## config.mk

```make
export PLATFORM = ihp-sg13g2
export DESIGN_NAME = apb_slave_regs_flat
export DESIGN_NICKNAME = d
export VERILOG_FILES = /design/src/rtl/apb_slave_regs_if.sv /design/src/rtl/apb_slave_regs.sv /design/src/flat_wrapper.sv
export SDC_FILE = /design/constraint.sdc
export NUM_CORES = 1
export LEC_CHECK = 0
export ABC_AREA = 0
export BUFFER_PORTS_ARGS = -buffer_cell sg13g2_buf_2
export CAP_MARGIN = 10
export CORE_MARGIN = 20
export CORE_UTILIZATION = 35
export DETAILED_ROUTE_END_ITERATION = 10
export HOLD_SLACK_MARGIN = 0.12
export MAX_ROUTING_LAYER = Metal4
export PLACE_DENSITY = 0.51
export SLEW_MARGIN = 20
export SYNTH_ARGS = -nofsm -noshare
export SYNTH_HDL_FRONTEND = slang
export SYNTH_SLANG_ARGS = --single-unit
```

## constraint.sdc

```tcl
create_clock -name PCLK -period 1.55 [get_ports PCLK]
set_clock_uncertainty 0.05 [all_clocks]
set_input_delay 0.155 -clock PCLK [delete_from_list [all_inputs] [get_ports PCLK]]
set_output_delay 0.155 -clock PCLK [all_outputs]
set_load 0.05 [all_outputs]
```

## src/rtl/apb_slave_regs_if.sv

```systemverilog
// APB bus bundle between the team's APB master and the register-bank completer.
interface apb_slave_regs_if;
  logic        PSEL;
  logic        PENABLE;
  logic        PWRITE;
  logic [31:0] PADDR;
  logic [31:0] PWDATA;
  logic [31:0] PRDATA;
  logic        PREADY;
  logic        PSLVERR;

  modport master (
    output PSEL, PENABLE, PWRITE, PADDR, PWDATA,
    input  PRDATA, PREADY, PSLVERR
  );

  modport slave (
    input  PSEL, PENABLE, PWRITE, PADDR, PWDATA,
    output PRDATA, PREADY, PSLVERR
  );
endinterface

```

## src/rtl/apb_slave_regs.sv

```systemverilog
// APB completer with a read-only ID word at offset 0 and NUM_REGS-1 read/write
// 32-bit registers; inserts WAIT_STATES access-phase wait cycles before PREADY.
module apb_slave_regs #(
  parameter int          NUM_REGS    = 8,
  parameter int          WAIT_STATES = 1,
  parameter logic [31:0] ID_VALUE    = 32'hA0B0_0001
) (
  input logic             PCLK,
  input logic             PRESETn,
  apb_slave_regs_if.slave apb
);

  typedef enum logic {
    S_IDLE,
    S_ACCESS
  } state_t;

  state_t      state;
  logic [3:0]  cnt;
  logic [31:0] addr_q;
  logic [31:0] wdata_q;
  logic        write_q;
  logic        ready_q;
  logic        slverr_q;
  logic [31:0] rdata_q;
  logic [31:0] regs [1:NUM_REGS-1];

  logic [31:0] cur_addr;
  logic        cur_write;
  logic [3:0]  cur_idx;
  logic        cur_err;
  logic [31:0] cur_rdata;

  // Decode looks at the live bus in IDLE so a zero-wait build can answer
  // straight out of the setup edge; in ACCESS it uses the latched request.
  always_comb begin
    cur_addr  = (state == S_IDLE) ? apb.PADDR  : addr_q;
    cur_write = (state == S_IDLE) ? apb.PWRITE : write_q;
    cur_idx   = cur_addr[5:2];
    cur_err   = (cur_addr[1:0] != 2'b00) ||
                (cur_addr >= 32'(4 * NUM_REGS)) ||
                (cur_write && (cur_idx == 4'd0));
    cur_rdata = '0;
    if (cur_idx == 4'd0) begin
      cur_rdata = ID_VALUE;
    end else begin
      for (int unsigned i = 1; i < NUM_REGS; i++) begin
        if (32'(cur_idx) == i) cur_rdata = regs[i];
      end
    end
  end

  always_ff @(posedge PCLK) begin
    if (!PRESETn) begin
      state    <= S_IDLE;
      cnt      <= '0;
      addr_q   <= '0;
      wdata_q  <= '0;
      write_q  <= 1'b0;
      ready_q  <= 1'b0;
      slverr_q <= 1'b0;
      rdata_q  <= '0;
      for (int unsigned i = 1; i < NUM_REGS; i++) regs[i] <= '0;
    end else begin
      ready_q  <= 1'b0;
      slverr_q <= 1'b0;
      rdata_q  <= '0;
      case (state)
        S_IDLE: begin
          if (apb.PSEL && !apb.PENABLE) begin
            addr_q  <= apb.PADDR;
            wdata_q <= apb.PWDATA;
            write_q <= apb.PWRITE;
            cnt     <= 4'(WAIT_STATES);
            state   <= S_ACCESS;
            if (WAIT_STATES == 0) begin
              ready_q  <= 1'b1;
              slverr_q <= cur_err;
              rdata_q  <= (!cur_write && !cur_err) ? cur_rdata : '0;
            end
          end
        end
        S_ACCESS: begin
          if (ready_q) begin
            // Commit happens on the edge that closes the PREADY cycle.
            if (write_q && !cur_err) begin
              for (int unsigned i = 1; i < NUM_REGS; i++) begin
                if (32'(cur_idx) == i) regs[i] <= wdata_q;
              end
            end
            cnt   <= '0;
            state <= S_IDLE;
          end else if (!apb.PSEL) begin
            cnt   <= '0;
            state <= S_IDLE;
          end else begin
            cnt <= cnt - 4'd1;
            if (cnt == 4'd1) begin
              ready_q  <= 1'b1;
              slverr_q <= cur_err;
              rdata_q  <= (!write_q && !cur_err) ? cur_rdata : '0;
            end
          end
        end
        default: state <= S_IDLE;
      endcase
    end
  end

  assign apb.PREADY  = ready_q;
  assign apb.PSLVERR = slverr_q;
  assign apb.PRDATA  = rdata_q;

endmodule

```

## src/flat_wrapper.sv

```systemverilog
// flat-port wrapper written by rule: the top's interface ports become plain ports
module apb_slave_regs_flat 
#(
  parameter int          NUM_REGS    = 8,
  parameter int          WAIT_STATES = 1,
  parameter logic [31:0] ID_VALUE    = 32'hA0B0_0001
)
  (PCLK, PRESETn, apb_PSEL, apb_PENABLE, apb_PWRITE, apb_PADDR, apb_PWDATA, apb_PRDATA, apb_PREADY, apb_PSLVERR);
  apb_slave_regs_if apb_i ();
  input logic PCLK;
  input logic PRESETn;
  input wire logic [$bits(apb_i.PSEL)-1:0] apb_PSEL;
  input wire logic [$bits(apb_i.PENABLE)-1:0] apb_PENABLE;
  input wire logic [$bits(apb_i.PWRITE)-1:0] apb_PWRITE;
  input wire logic [$bits(apb_i.PADDR)-1:0] apb_PADDR;
  input wire logic [$bits(apb_i.PWDATA)-1:0] apb_PWDATA;
  output wire logic [$bits(apb_i.PRDATA)-1:0] apb_PRDATA;
  output wire logic [$bits(apb_i.PREADY)-1:0] apb_PREADY;
  output wire logic [$bits(apb_i.PSLVERR)-1:0] apb_PSLVERR;
  assign apb_i.PSEL = apb_PSEL;
  assign apb_i.PENABLE = apb_PENABLE;
  assign apb_i.PWRITE = apb_PWRITE;
  assign apb_i.PADDR = apb_PADDR;
  assign apb_i.PWDATA = apb_PWDATA;
  assign apb_PRDATA = apb_i.PRDATA;
  assign apb_PREADY = apb_i.PREADY;
  assign apb_PSLVERR = apb_i.PSLVERR;
  apb_slave_regs #(.NUM_REGS(NUM_REGS), .WAIT_STATES(WAIT_STATES), .ID_VALUE(ID_VALUE)) u_core (.PCLK(PCLK), .PRESETn(PRESETn), .apb(apb_i));
endmodule
```

## ihp-sg13g2_excerpts/config.mk

```make
# From ihp-sg13g2/config.mk (excerpt)
# The design's config.mk overrides what is set with ?=.
export DONT_USE_CELLS += \
sg13g2_lgcp_1 \
sg13g2_sighold \
sg13g2_slgcp_1 \
sg13g2_dfrbp_2
export MIN_ROUTING_LAYER    ?= Metal2
export MAX_ROUTING_LAYER    ?= Metal5
```

## ihp-sg13g2_excerpts/tech.lef

```lef
# From ihp-sg13g2/lef/sg13g2_tech.lef (excerpt)
LAYER Metal2
  TYPE ROUTING ;
  DIRECTION VERTICAL ;
  PITCH 0.48 ;
  WIDTH 0.20 ;
END Metal2
LAYER Metal3
  TYPE ROUTING ;
  DIRECTION HORIZONTAL ;
  PITCH 0.42 ;
  WIDTH 0.20 ;
END Metal3
LAYER Metal4
  TYPE ROUTING ;
  DIRECTION VERTICAL ;
  PITCH 0.48 ;
  WIDTH 0.20 ;
END Metal4
LAYER Metal5
  TYPE ROUTING ;
  DIRECTION HORIZONTAL ;
  PITCH 0.42 ;
  WIDTH 0.20 ;
END Metal5
# From ihp-sg13g2/lef/sg13g2_stdcell.lef (excerpt)
SITE CoreSite
  CLASS CORE ;
  SIZE 0.48 BY 3.78 ;
END CoreSite
```

## ihp-sg13g2_excerpts/setRC.tcl

```tcl
# From ihp-sg13g2/setRC.tcl (excerpt)
# kohm/um and pF/um, for estimates until the routed wires are extracted.
set_layer_rc -layer Metal2 -resistance 2.53519E-03 -capacitance 1.69121E-04
set_layer_rc -layer Metal3 -resistance 1.54329E-03 -capacitance 1.82832E-04
set_layer_rc -layer Metal4 -resistance 6.31424E-04 -capacitance 1.66454E-04
set_layer_rc -layer Metal5 -resistance 6.84051E-04 -capacitance 8.57431E-05
set_wire_rc -signal -resistance 2.07259E-03 -capacitance 1.73072E-04
set_wire_rc -clock -resistance 2.48603E-03 -capacitance 1.44812E-04
```

## ihp-sg13g2_excerpts/cells.lib

```liberty
/* Parts of the Liberty data used for synthesis and timing (excerpt, values as in the source). It
   holds, for a selection of cell families, the type with the most instances after synthesis of run
   1. Some cells of the worst setup path after synthesis of run 1 are included. Some of that path's
   arcs have their delay table, in full. Other cells, attributes and tables are omitted. */
/* ihp-sg13g2/lib/sg13g2_stdcell_typ_1p20V_25C.lib */
library (sg13g2_stdcell_typ_1p20V_25C) {
  delay_model : table_lookup;
  capacitive_load_unit (1,pf);
  leakage_power_unit : "1pW";
  time_unit : "1ns";
  voltage_unit : "1V";
  input_threshold_pct_fall : 50;
  input_threshold_pct_rise : 50;
  nom_temperature : 25;
  nom_voltage : 1.2;
  output_threshold_pct_fall : 50;
  output_threshold_pct_rise : 50;
  slew_lower_threshold_pct_fall : 20;
  slew_lower_threshold_pct_rise : 20;
  slew_upper_threshold_pct_fall : 80;
  slew_upper_threshold_pct_rise : 80;
  operating_conditions (sg13g2_stdcell_typ_1p20V_25C) {
    process : 1;
    temperature : 25;
    voltage : 1.2;
  }
  lu_table_template (TIMING_DELAY_7x7ds1) {
    variable_1 : input_net_transition;
    variable_2 : total_output_net_capacitance;
  }
  cell (sg13g2_and4_1) {
    area : 14.5152;
    pin (X) {
      direction : "output";
      function : "(A*B*C*D)";
      timing () {
        related_pin : "B";
        timing_sense : positive_unate;
        timing_type : combinational;
        cell_rise (TIMING_DELAY_7x7ds1) {
          index_1 ("0.0186, 0.0966, 0.174, 0.3294, 0.6408, 1.263, 2.5074");
          index_2 ("0.001, 0.0234, 0.039, 0.0648, 0.108, 0.18, 0.3");
          values ( \
            "0.127583, 0.210797, 0.255763, 0.328406, 0.44857, 0.647727, 0.979931", \
            "0.157046, 0.240545, 0.285983, 0.35858, 0.478557, 0.678141, 1.0117", \
            "0.18056, 0.26552, 0.311143, 0.383898, 0.504006, 0.703886, 1.036", \
            "0.217087, 0.304998, 0.350972, 0.42413, 0.544678, 0.744496, 1.07682", \
            "0.270831, 0.3647, 0.411112, 0.48413, 0.604255, 0.804193, 1.13718", \
            "0.345623, 0.453648, 0.501508, 0.574126, 0.69408, 0.894551, 1.22651", \
            "0.453219, 0.583462, 0.636456, 0.712449, 0.833553, 1.03429, 1.36555" \
          );
        }
      }
    }
    pin (A) {
      direction : "input";
      capacitance : 0.00236977;
    }
    pin (B) {
      direction : "input";
      capacitance : 0.00249579;
    }
    pin (C) {
      direction : "input";
      capacitance : 0.00249119;
    }
    pin (D) {
      direction : "input";
      capacitance : 0.00249915;
    }
  }
  cell (sg13g2_buf_1) {
    area : 7.2576;
    cell_leakage_power : 110.317;
    pin (X) {
      direction : "output";
      function : "A";
    }
    pin (A) {
      direction : "input";
      capacitance : 0.00226339;
    }
  }
  cell (sg13g2_buf_4) {
    area : 14.5152;
    pin (X) {
      direction : "output";
      function : "A";
      timing () {
        related_pin : "A";
        timing_sense : positive_unate;
        timing_type : combinational;
        cell_fall (TIMING_DELAY_7x7ds1) {
          index_1 ("0.0186, 0.0966, 0.174, 0.3294, 0.6408, 1.263, 2.5074");
          index_2 ("0.001, 0.0936, 0.156, 0.2592, 0.432, 0.72, 1.2");
          values ( \
            "0.0624446, 0.126646, 0.162059, 0.219971, 0.3164, 0.47678, 0.744084", \
            "0.0998451, 0.165055, 0.200625, 0.258456, 0.354944, 0.515315, 0.782426", \
            "0.124525, 0.191821, 0.227359, 0.285247, 0.381483, 0.541902, 0.809068", \
            "0.159644, 0.231784, 0.267445, 0.325087, 0.421314, 0.581694, 0.848629", \
            "0.206049, 0.287523, 0.324136, 0.381138, 0.476863, 0.636349, 0.903047", \
            "0.260422, 0.356317, 0.393672, 0.451581, 0.546171, 0.704788, 0.970741", \
            "0.316414, 0.433542, 0.476436, 0.536923, 0.632485, 0.792146, 1.05667" \
          );
        }
      }
    }
    pin (A) {
      direction : "input";
      capacitance : 0.00370215;
    }
  }
  cell (sg13g2_dfrbpq_1) {
    area : 48.9888;
    cell_leakage_power : 510.516;
    pin (Q) {
      direction : "output";
      function : "IQ";
    }
    pin (CLK) {
      direction : "input";
      capacitance : 0.00276968;
    }
    pin (D) {
      direction : "input";
      capacitance : 0.00141962;
    }
    pin (RESET_B) {
      direction : "input";
      capacitance : 0.00508666;
    }
    ff (IQ,IQN) {
      clear : "RESET_B'";
      clocked_on : "CLK";
      next_state : "D";
    }
  }
  cell (sg13g2_nand2_1) {
    area : 7.2576;
    cell_leakage_power : 81.2456;
    pin (Y) {
      direction : "output";
      function : "!(A*B)";
    }
    pin (A) {
      direction : "input";
      capacitance : 0.00288593;
    }
    pin (B) {
      direction : "input";
      capacitance : 0.00297812;
    }
  }
  cell (sg13g2_o21ai_1) {
    area : 9.072;
    cell_leakage_power : 126.64;
    pin (Y) {
      direction : "output";
      function : "!((A1+A2)*B1)";
      timing () {
        related_pin : "A1";
        timing_sense : negative_unate;
        timing_type : combinational;
        cell_fall (TIMING_DELAY_7x7ds1) {
          index_1 ("0.0186, 0.0966, 0.174, 0.3294, 0.6408, 1.263, 2.5074");
          index_2 ("0.001, 0.0234, 0.039, 0.0648, 0.108, 0.18, 0.3");
          values ( \
            "0.0463427, 0.141384, 0.206096, 0.312835, 0.491527, 0.788969, 1.28459", \
            "0.0732122, 0.176555, 0.241735, 0.348663, 0.527427, 0.824863, 1.32033", \
            "0.089886, 0.206298, 0.274053, 0.382101, 0.560917, 0.858647, 1.35448", \
            "0.11147, 0.254549, 0.329951, 0.444608, 0.626838, 0.925009, 1.42063", \
            "0.137592, 0.328458, 0.419869, 0.550991, 0.749079, 1.05726, 1.55546", \
            "0.166737, 0.433131, 0.552685, 0.716619, 0.949946, 1.29328, 1.81636", \
            "0.199399, 0.565233, 0.732938, 0.954609, 1.25187, 1.66783, 2.264" \
          );
        }
      }
    }
    pin (A1) {
      direction : "input";
      capacitance : 0.00337155;
    }
    pin (A2) {
      direction : "input";
      capacitance : 0.0033406;
    }
    pin (B1) {
      direction : "input";
      capacitance : 0.00320963;
    }
  }
}
```

# --- Use of the excerpt's cells after synthesis of run 1 ---
synth_cell_usage:
  columns: ["lib_cell", "n", "area_um2"]
  rows:
  - ["nand2_1", 537, 3897.3]
  - ["dfrbpq_1", 328, 16068.3]
  - ["o21ai_1", 237, 2150.1]
  - ["buf_1", 111, 805.6]
  - ["buf_4", 15, 217.7]
  - ["and4_1", 9, 130.6]
  - ["types not in the excerpt (30)", 501, 5595.0]
  - ["all cells", 1738, 28864.6]

# --- Slew, load and delay along the worst setup path after synthesis of run 1 ---
# No wires, ideal clock.
synth_launch:
  path_kind: "reg2reg"
  launch_clock_arrival_ns: 0.0000
synth_arcs:
  columns: ["lib_cell", "pins", "edges", "in_slew_ns", "output_load_pF", "arc_delay_ns"]
  rows:
  - ["dfrbpq_1", "CLK -> Q", "rise -> rise", 0.0000, 0.0173, 0.1948]
  - ["buf_16", "A -> X", "rise -> rise", 0.0798, 0.0316, 0.0917]
  - ["nor2b_1", "B_N -> Y", "rise -> rise", 0.0246, 0.0025, 0.0835]
  - ["and4_1", "B -> X", "rise -> rise", 0.0419, 0.0031, 0.1441]
  - ["a22oi_1", "B2 -> Y", "rise -> fall", 0.0396, 0.0036, 0.0526]
  - ["buf_4", "A -> X", "fall -> fall", 0.0507, 0.0434, 0.1074]
  - ["or3_1", "A -> X", "fall -> fall", 0.0479, 0.0084, 0.1680]
  - ["buf_8", "A -> X", "fall -> fall", 0.0505, 0.0474, 0.0947]
  - ["nor4_2", "A -> Y", "fall -> rise", 0.0341, 0.0330, 0.3087]
  - ["buf_8", "A -> X", "rise -> rise", 0.3330, 0.0347, 0.1690]
  - ["o21ai_1", "A1 -> Y", "rise -> fall", 0.0444, 0.0014, 0.0571]
synth_path_end:
  arrival_ns: 1.4716
  required_time_ns: 1.3780
  setup_slack_ns: -0.0936

==> results.txt, run 1 <==
- Run status: complete, but fails checks
* Violations in the final reports: negative setup slack
- For the finished layout, the period the worst path requires is around 1.7 ns.
* Syn-to-layout area delta: 39.2%
- At the end of the flow the core is filled with cells to 0.495.
- In the final routing, the length of wire on Metal2 measures around 36 mm.
- The cell area that synthesis handed to floorplanning was between 0.02 and 0.03 mm2.
- The worst register-to-register path begins at u_core.state.
- Buffers and inverters on the worst path: 5
- The number of max-slew violations in the final report is 0.
* Instance area at placement: between 0.03 and 0.04 mm2
- In this design, the largest share of critical-path delay is due to simple AND/OR/NAND/NOR gates.
- Antenna Violating Nets Remaining: 0
- Unique masters post-synth: 36
- Hold Crit Start: apb_PADDR[5]
* Destination of the worst hold path: u_core.addr_q[5]
- For this run, the detailed router's first-pass iteration total came to 5.
* Most numerous cell in the Yosys netlist: nand2_1
- After detailed routing, the total wire length is between 70 and 80 mm.
- The number of max-fanout violations in the final report is 0.
* Floorplan die width: between 300 and 400 um
- Power spread over the standard cell area amounts to 514 mW/mm2.
- The worst hold path passes through 5 cells.
- Vias in the first global route: between 10,000 and 15,000
- CTS built an H-tree with a depth of 3.
* Final antenna diode count: 0
- Worst-Skew Late Latency: between 0.2 and 0.3 ns
- Count of nets after finishing: around 2,600
* Number of buffers on the longest clock path: 3
* Top cells by count, synth: nand2_1, dfrbpq_1, o21ai_1
- Depth of the worst register-to-register path: 11
- Tap insertion was completed with 0 tapcells.
- Setup repair after global routing could not meet its margin everywhere.
- Among all flip-flop cells after synthesis, the most frequent one is dfrbpq_1.
- Max-capacitance violation count: 0
- Metal3 layer wire length in the routed design: around 34 mm
- The routed design uses approximately 1.5 mm of Metal4 wire.
- For this design the top-level I/O count stands at 103.
* Average wire length per cell after detail routing: 28.6 um
* Launching element type of the critical path: register
- The region available for standard cell placement spans slightly above 0.08 mm2.
- During synthesis, Yosys emitted a total of 2 warnings.
- For flop-to-flop paths, the worst setup slack is -0.18 ns.
- Initial antenna violation count: 0
- The number of clock buffers added by TritonCTS is 50.
* Number of DRC violations after detailed routing: 0
- For this run the aggregate overflow at the end of global routing stands at 0.
- Routability Congestion: between 0.6 and 0.7
- Combined flip-flop and latch cell area: roughly 0.016 mm2
- Synth top area share: 0.557
- Req. time, crit path: 1.66 ns
- STA classifies the critical path endpoint as a register.
- Endpoint of the worst-slack reg-to-reg timing path: u_core.regs[0][142]
* Slew at the pin closest to its max-slew limit: ~0.33 ns
- The largest total area in the synthesized netlist belongs to dfrbpq_1.
- Power consumption: 20.7 mW
* Number of vias per cell: 5.56
- Entering global routing, the biggest net connects 9 pins.
- The signal on the critical path passes through buf_1 -> nor3_2 -> and3_1 -> a22oi_1 -> or3_2 -> buf_4 -> buf_1 -> nor4_2 -> buf_8 -> buf_16 -> o21ai_1.
* VDD IR-drop max: approximately 0.021 V
- Yosys attributes the largest share of cell area to dfrbpq_1, nand2_1, o21ai_1.
* Overall via count from detail_route: between 10,000 and 15,000
* Port buffer count: between 100 and 150
- Final worst setup slack: -0.177 ns
- Half-perimeter wire length after placement: 52.8 mm
- DRT iter0 DRCs: roughly 660
- In the global route stage, overall resource usage came out at 0.119.
- Counting every sink on the clock net gives around 330.
- Synthesis produced a netlist whose cell count is around 1,700.
- Data on the critical path arrives at its endpoint at about 1.8 ns.
- CP max FO: 7
- TritonCTS built the clock tree.
- Initial core utilization: 0.355
- Pre-CTS setup slack: -0.387 ns
- Layout Cells excl Fill: between 2,000 and 2,500
- In this run the worst hold path is classified as input pin to register.
* Period utilisation layout: 1.11
- Of the cells placed in the final design, the portion with a size suffix greater than 1 is 0.180.
* Part of the Yosys area used for sequential elements: 0.557
- Number of placed cells counting well taps: ~2,300
* Post-route standard cell area excluding fillers: around 0.040 mm2
- Setup violations remaining at the end of the flow were counted as around 260.
- The most numerous cell type found on the critical path is buf_1.
* Critical path's largest stage delay: between 0.2 and 0.25 ns
- In the final layout, the multi-input gates occupy 0.0112 mm2.
- Area of the die: between 0.1 and 0.15 mm2
- Each instance of the synthesized netlist takes up on average approximately 17 um2.
- Wire length of the first global-routing pass: approximately 110 mm
- Measured against its own limit, the worst slew margin works out to 0.869.
- # fillers: 4,722
* Die outline height: ~330 um
- CTS placed an instance of buf_16 at the clock tree root.
- Static timing analysis puts the maximum clock frequency at around 0.58 GHz.
* Cell count along the critical path: 11
- Cell Rows: 75
- For this design, the slowest cell found on the critical path is or3_2.
- After clock tree synthesis, the clock-pin slew on the worst setup and hold paths is 0.03 ns.
- Reported leakage power: between 2000 and 3000 nW
* Post-synthesis register bit count: 328
- The final-report hold violation count is 0.
- Type of the worst setup path: register to register
==> cell type report <==
cell class	instances	share of cell area
sequential	328	0.400
clock buffer	57	0.0643
tie	328	0.0592
timing repair buffer	549	0.196
inverter	9	0.00122
multi-input combinational	1224	0.279
==> cell families (layout without fill, tap and decap cells) <==
logic type | after synthesis | after routing | synth area share
muxes | 20 | 20 | 0.0126
AOI/OAI and AO/OA | 430 | 430 | 0.145
other | 1 | 328 | 0.000251
buffers and inverters | 185 | 615 | 0.0667
and+or+nand+nor | 774 | 774 | 0.219
DFF | 328 | 328 | 0.557
==> metrics by stage <==
stage                     hold WS (ns)  TNS [ns]
after global routing             0.159    -55.01
after detailed placement         0.237    -84.80
final                            0.173    -28.40
after CTS                        0.126    -24.36
after floorplan                  0.211     -6.55
after global placement           0.231    -84.18
==> power breakdown <==
group / total [mW] / switching, mW / internal (mW)
Sequential: 11.7 / 0.0889 / 11.6
Combinational: 0.970 / 0.526 / 0.443
Clock: 8.02 / 2.68 / 5.34
Total: 20.7 / 3.29 / 17.4
==> worst max path at each step <==
stage,from,to,slack [ns]
after floorplan,u_core.state,u_core.regs[0][68],-0.06
after global routing,u_core.state,u_core.regs[0][142],-0.29
final,u_core.state,u_core.regs[0][142],-0.18
after CTS,u_core.state,u_core.apb.PRDATA[18],-0.16
after global placement,apb_PADDR[18],u_core.regs[0][79],-0.39
after detailed placement,apb_PADDR[18],u_core.regs[0][81],-0.39
==> what timing repair did <==
| item | in CTS | in global routing |
|---|---|---|
| cloned | 0 | 0 |
| setup buffers | 29 | 14 |
| hold buffers | 66 | 0 |
| resized for setup | 78 | 91 |
| endpoints found under the hold margin | 66 | 0 |
| setup endpoints to repair | 256 | 257 |
| pin swaps | 114 | 14 |
==> sequential cells by signal, indices dropped and copies added (netlist names) <==
signal	flops
u_core.apb.PSLVERR	1
u_core.state	1
u_core.addr_q	32
u_core.cnt	4
u_core.write_q	1
u_core.apb.PRDATA	32
u_core.regs	224
u_core.apb.PREADY	1
u_core.wdata_q	32
==> cell usage in the layout (no fill, tap or decap), drive strengths merged <==
cell type / instances
and4: 9
inv: 9
or3: 1
nand3: 22
dfrbpq: 328
nand4: 4
mux2: 20
nor2b: 16
a21o: 3
or4: 2
tiehi: 328
nor3: 14
and3: 5
and2: 18
or2: 23
a22oi: 65
nand2: 537
nand3b: 4
o21ai: 237
a221oi: 27
dlygate4sd3: 66
buf: 540
nor4: 20
a21oi: 98
nor2: 29
nand2b: 70
==> worst reg2reg max path: stages (launching register included) <==
cell,delay [ns]
dfrbpq_2,0.21
buf_1,0.09
nor3_2,0.06
and3_1,0.14
a22oi_1,0.14
or3_2,0.23
buf_4,0.09
buf_1,0.07
nor4_2,0.19
buf_8,0.17
buf_16,0.10
o21ai_1,0.06
==> per-layer routing <==
metal	global-route usage	vias up	share of wire
Metal1	-	7296	-
Metal2	0.197	6339	0.50
Metal3	0.150	235	0.48
Metal4	0.000755	0	0.021
Metal5	-	-	0
Note: power is estimated with default switching activity, not from simulation.
==> run 2, diff against run 1 <==
- CORE_UTILIZATION: 35 -> 54
- PLACE_DENSITY: 0.51 -> 0.75
==> run 2 against run 1 <==
  * The flow still finishes with violations (negative setup slack)
  * Final cell count fell by 1.7%
  * Largest power group unchanged
  * Critical path depth did not move
  * Largest cell class unchanged
  * Worst hold slack got worse by 0.011 ns
  * Highest routed layer unchanged
==> results.txt, run 2 (synthesized netlist as in run 1, its figures left out) <==
* Run status: complete, but fails checks
- Violations in the final reports: negative setup slack
* Overall via count from detail_route: between 10,000 and 15,000
* Critical Path, Cell by Cell: buf_8 -> buf_8 -> nor3_2 -> buf_1 -> a21o_1 -> nand3_1 -> nor4_2 -> buf_4 -> buf_8 -> nand2_2 -> o21ai_1
- The first detailed-routing pass took 5 iterations.
- Pin count of the biggest net entering global routing: 9
- Ranked by flip-flop count, first place goes to u_core.regs.
* CTS buffer count: 50
- The initial antenna violation count is 0.
- In this run the power density over the cells is 507 mW/mm2.
- The number of cells on the worst reg-to-reg path is 11.
- The layout has slightly above 2,000 filler cells.
- The library cells used most frequently in the layout, excluding fill and tap cells, are nand2_1, tiehi, dfrbpq_1.
- Clock Pin Slew Worst Setup and Hold Paths: approximately 0.03 ns
* Vias in the first global route: 14,400
- Top Layer Used: Metal4
* Type of the worst setup path: register to register
* CTS H-tree lvls: 3
* Tap cell count: 0
* Global router's overall resource usage: 0.168
* VDD IR-drop max: 0.0122 V
- Clock tree from TritonCTS: done
* Final-report hold violation count: 0
- Layout cell share with drive strength beyond 1: 0.180
* CP top delay family: buffers and inverters
* Max-fanout violation count: 0
- Routability Congestion: around 0.66
* Setup repair after global routing missed its margin: true
- Shortest clock period the worst path allows after layout: approximately 1.7 ns
- The startpoint identified for the worst register-to-register timing path is u_core.state.
* Max-capacitance violation count: 0
- The floorplan step set the die width to ~270 um.
* Largest register FFs: roughly 220
- Syn-to-layout area delta: 37.3%
- The clock net in this run drives a total of approximately 330 sinks.
* Final wirelength: 71.9 mm
- For the pin with the worst max-slew slack, the measured transition is 0.290 ns.
* CP startpoint: u_core.state
- Critical path's largest stage delay: approximately 0.23 ns
- Wire length of the first global-routing pass: ~100 mm
- Setup violations remaining at the end of the flow were counted as 250.
- Area of the die: between 0.07 and 0.08 mm2
- The clock reaches the later pin of the worst-skew pair after between 0.3 and 0.4 ns.
- Final worst setup slack: -0.192 ns
* Buffers and inverters on the worst path: 5
- CTS placed an instance of buf_8 at the clock tree root.
- For this design the static power due to leakage is around 1100 nW.
- Count of cells along the worst hold path: 5
* Initial core utilization: 0.551
* IO Pins: 103
* Metal2 layer wirelength in the final routing: around 37 mm
- The number of max-slew violations in the final report came to 0.
* Most common cell on crit path: buf_8
* Most frequent standard cell in the layout excluding fill and tap cells: nand2_1
* Port buffer count: 102
* Critical Path AT: approximately 1.9 ns
* Final antenna diode count: 0
- Wire segments on Metal4 add up to 4.38 mm in the final route.
* Period utilisation layout: 1.12
- At the worst endpoint, the required time is around 1.7 ns.
- Static timing analysis puts the maximum clock frequency at around 0.57 GHz.
- Combined flip-flop and latch cell area: 0.0161 mm2
* Metal3 layer wire length in the routed design: 30.6 mm
- Worst Hold Slack: around 0.16 ns
- Multi-input logic area: roughly 0.011 mm2
* CP max-delay cell: dfrbpq_2
- Row generation in the floorplan step produced 60 rows.
- The region available for standard cell placement spans between 0.05 and 0.06 mm2.
- Number of buffers on the longest clock path: 3
* Average wire length per cell after detail routing: approximately 29 um
* Utilization after layout: 0.757
- STA classifies the critical path startpoint as a register.
- Detailed placement finished with a half-perimeter wire length of 49.0 mm.
- The path class of the tightest hold or removal check is input pin to register.
- The detailed router finished its first iteration with 940 violations.
* Remaining Overflow, GRT: 0
- The worst hold path begins at apb_PENABLE.
* Count of nets after finishing: 2,516
- Number of vias per cell: roughly 6.0
- STA classifies the critical path endpoint as a register.
- After detailed routing, the number of remaining DRC violations is 0.
* Cell count along the critical path: 11
- Headroom to the max-slew limit came out at 0.884.
* CP max FO: 8
- Die outline height: ~270 um
- Antenna Violating Nets Remaining: 0
## run 2: cell count changes in the layout (fill, tap and decap cells not counted), sizes merged
cell / before / now
buf: 540 / 494
dlygate4sd3: 66 / 69
## run 2: what timing repair did
| action | 4_1_cts | 5_1_grt |
|---|---|---|
| setup buffers | 27 | 20 |
| gates resized for setup | 80 | 100 |
| hold buffers | 69 | 0 |
| endpoints found under the setup margin | 253 | 257 |
| pin swaps | 82 | 61 |
| hold endpoints to repair | 70 | 0 |
## run 2: worst paths after layout
| kind | endpoint | slack (ns) |
|---|---|---|
| worst max register to register | u_core.regs[0][144] | -0.19 |
| worst min register to register | u_core.regs[0][252] | 0.25 |
| worst min-delay path | u_core.state | 0.16 |
| worst max-delay path | u_core.regs[0][144] | -0.19 |
## run 2: report_power, final
group          internal [mW]  switching (mW)
Combinational          0.432           0.546
Clock                   4.90            2.55
Sequential              11.6          0.0879
Total                   16.9            3.19
## run 2: per-stage QoR
| stage | worst slack [ns] | TNS [ns] | instance area [um2] | total power [mW] | instances |
|---|---|---|---|---|---|
| floorplan | -0.0593 | -6.55 | 31200 | 12.2 | 2065 |
| finish | -0.192 | -23.84 | 39600 | 20.1 | 2452 |
| CTS | -0.0917 | -7.15 | 38800 | 20.0 | 2435 |
| global placement | -0.206 | -35.55 | 34200 | 12.5 | 2282 |
| global route | -0.278 | -44.65 | 39600 | 20.5 | 2452 |
| detailed placement | -0.238 | -43.58 | 34200 | 12.5 | 2282 |
## run 2: final cells by class
class | count | area share
sequential | 328 | 0.405
timing repair buffer | 506 | 0.190
tie | 328 | 0.0600
multi-input combinational | 1224 | 0.283
inverter | 9 | 0.00128
clock buffer | 57 | 0.0603
## run 2: tightest hold or removal path, stage by stage
cell and delay, ns:
buf_2 0.05, nor2b_1 0.04, nor2b_2 0.10, o21ai_1 0.12, inv_1 0.04
## run 2: metal layers
metal	global-route usage	vias to the layer above
Metal1	-	7221
Metal2	0.304	6886
Metal3	0.190	648
Metal4	0.00347	0
Metal5	-	-
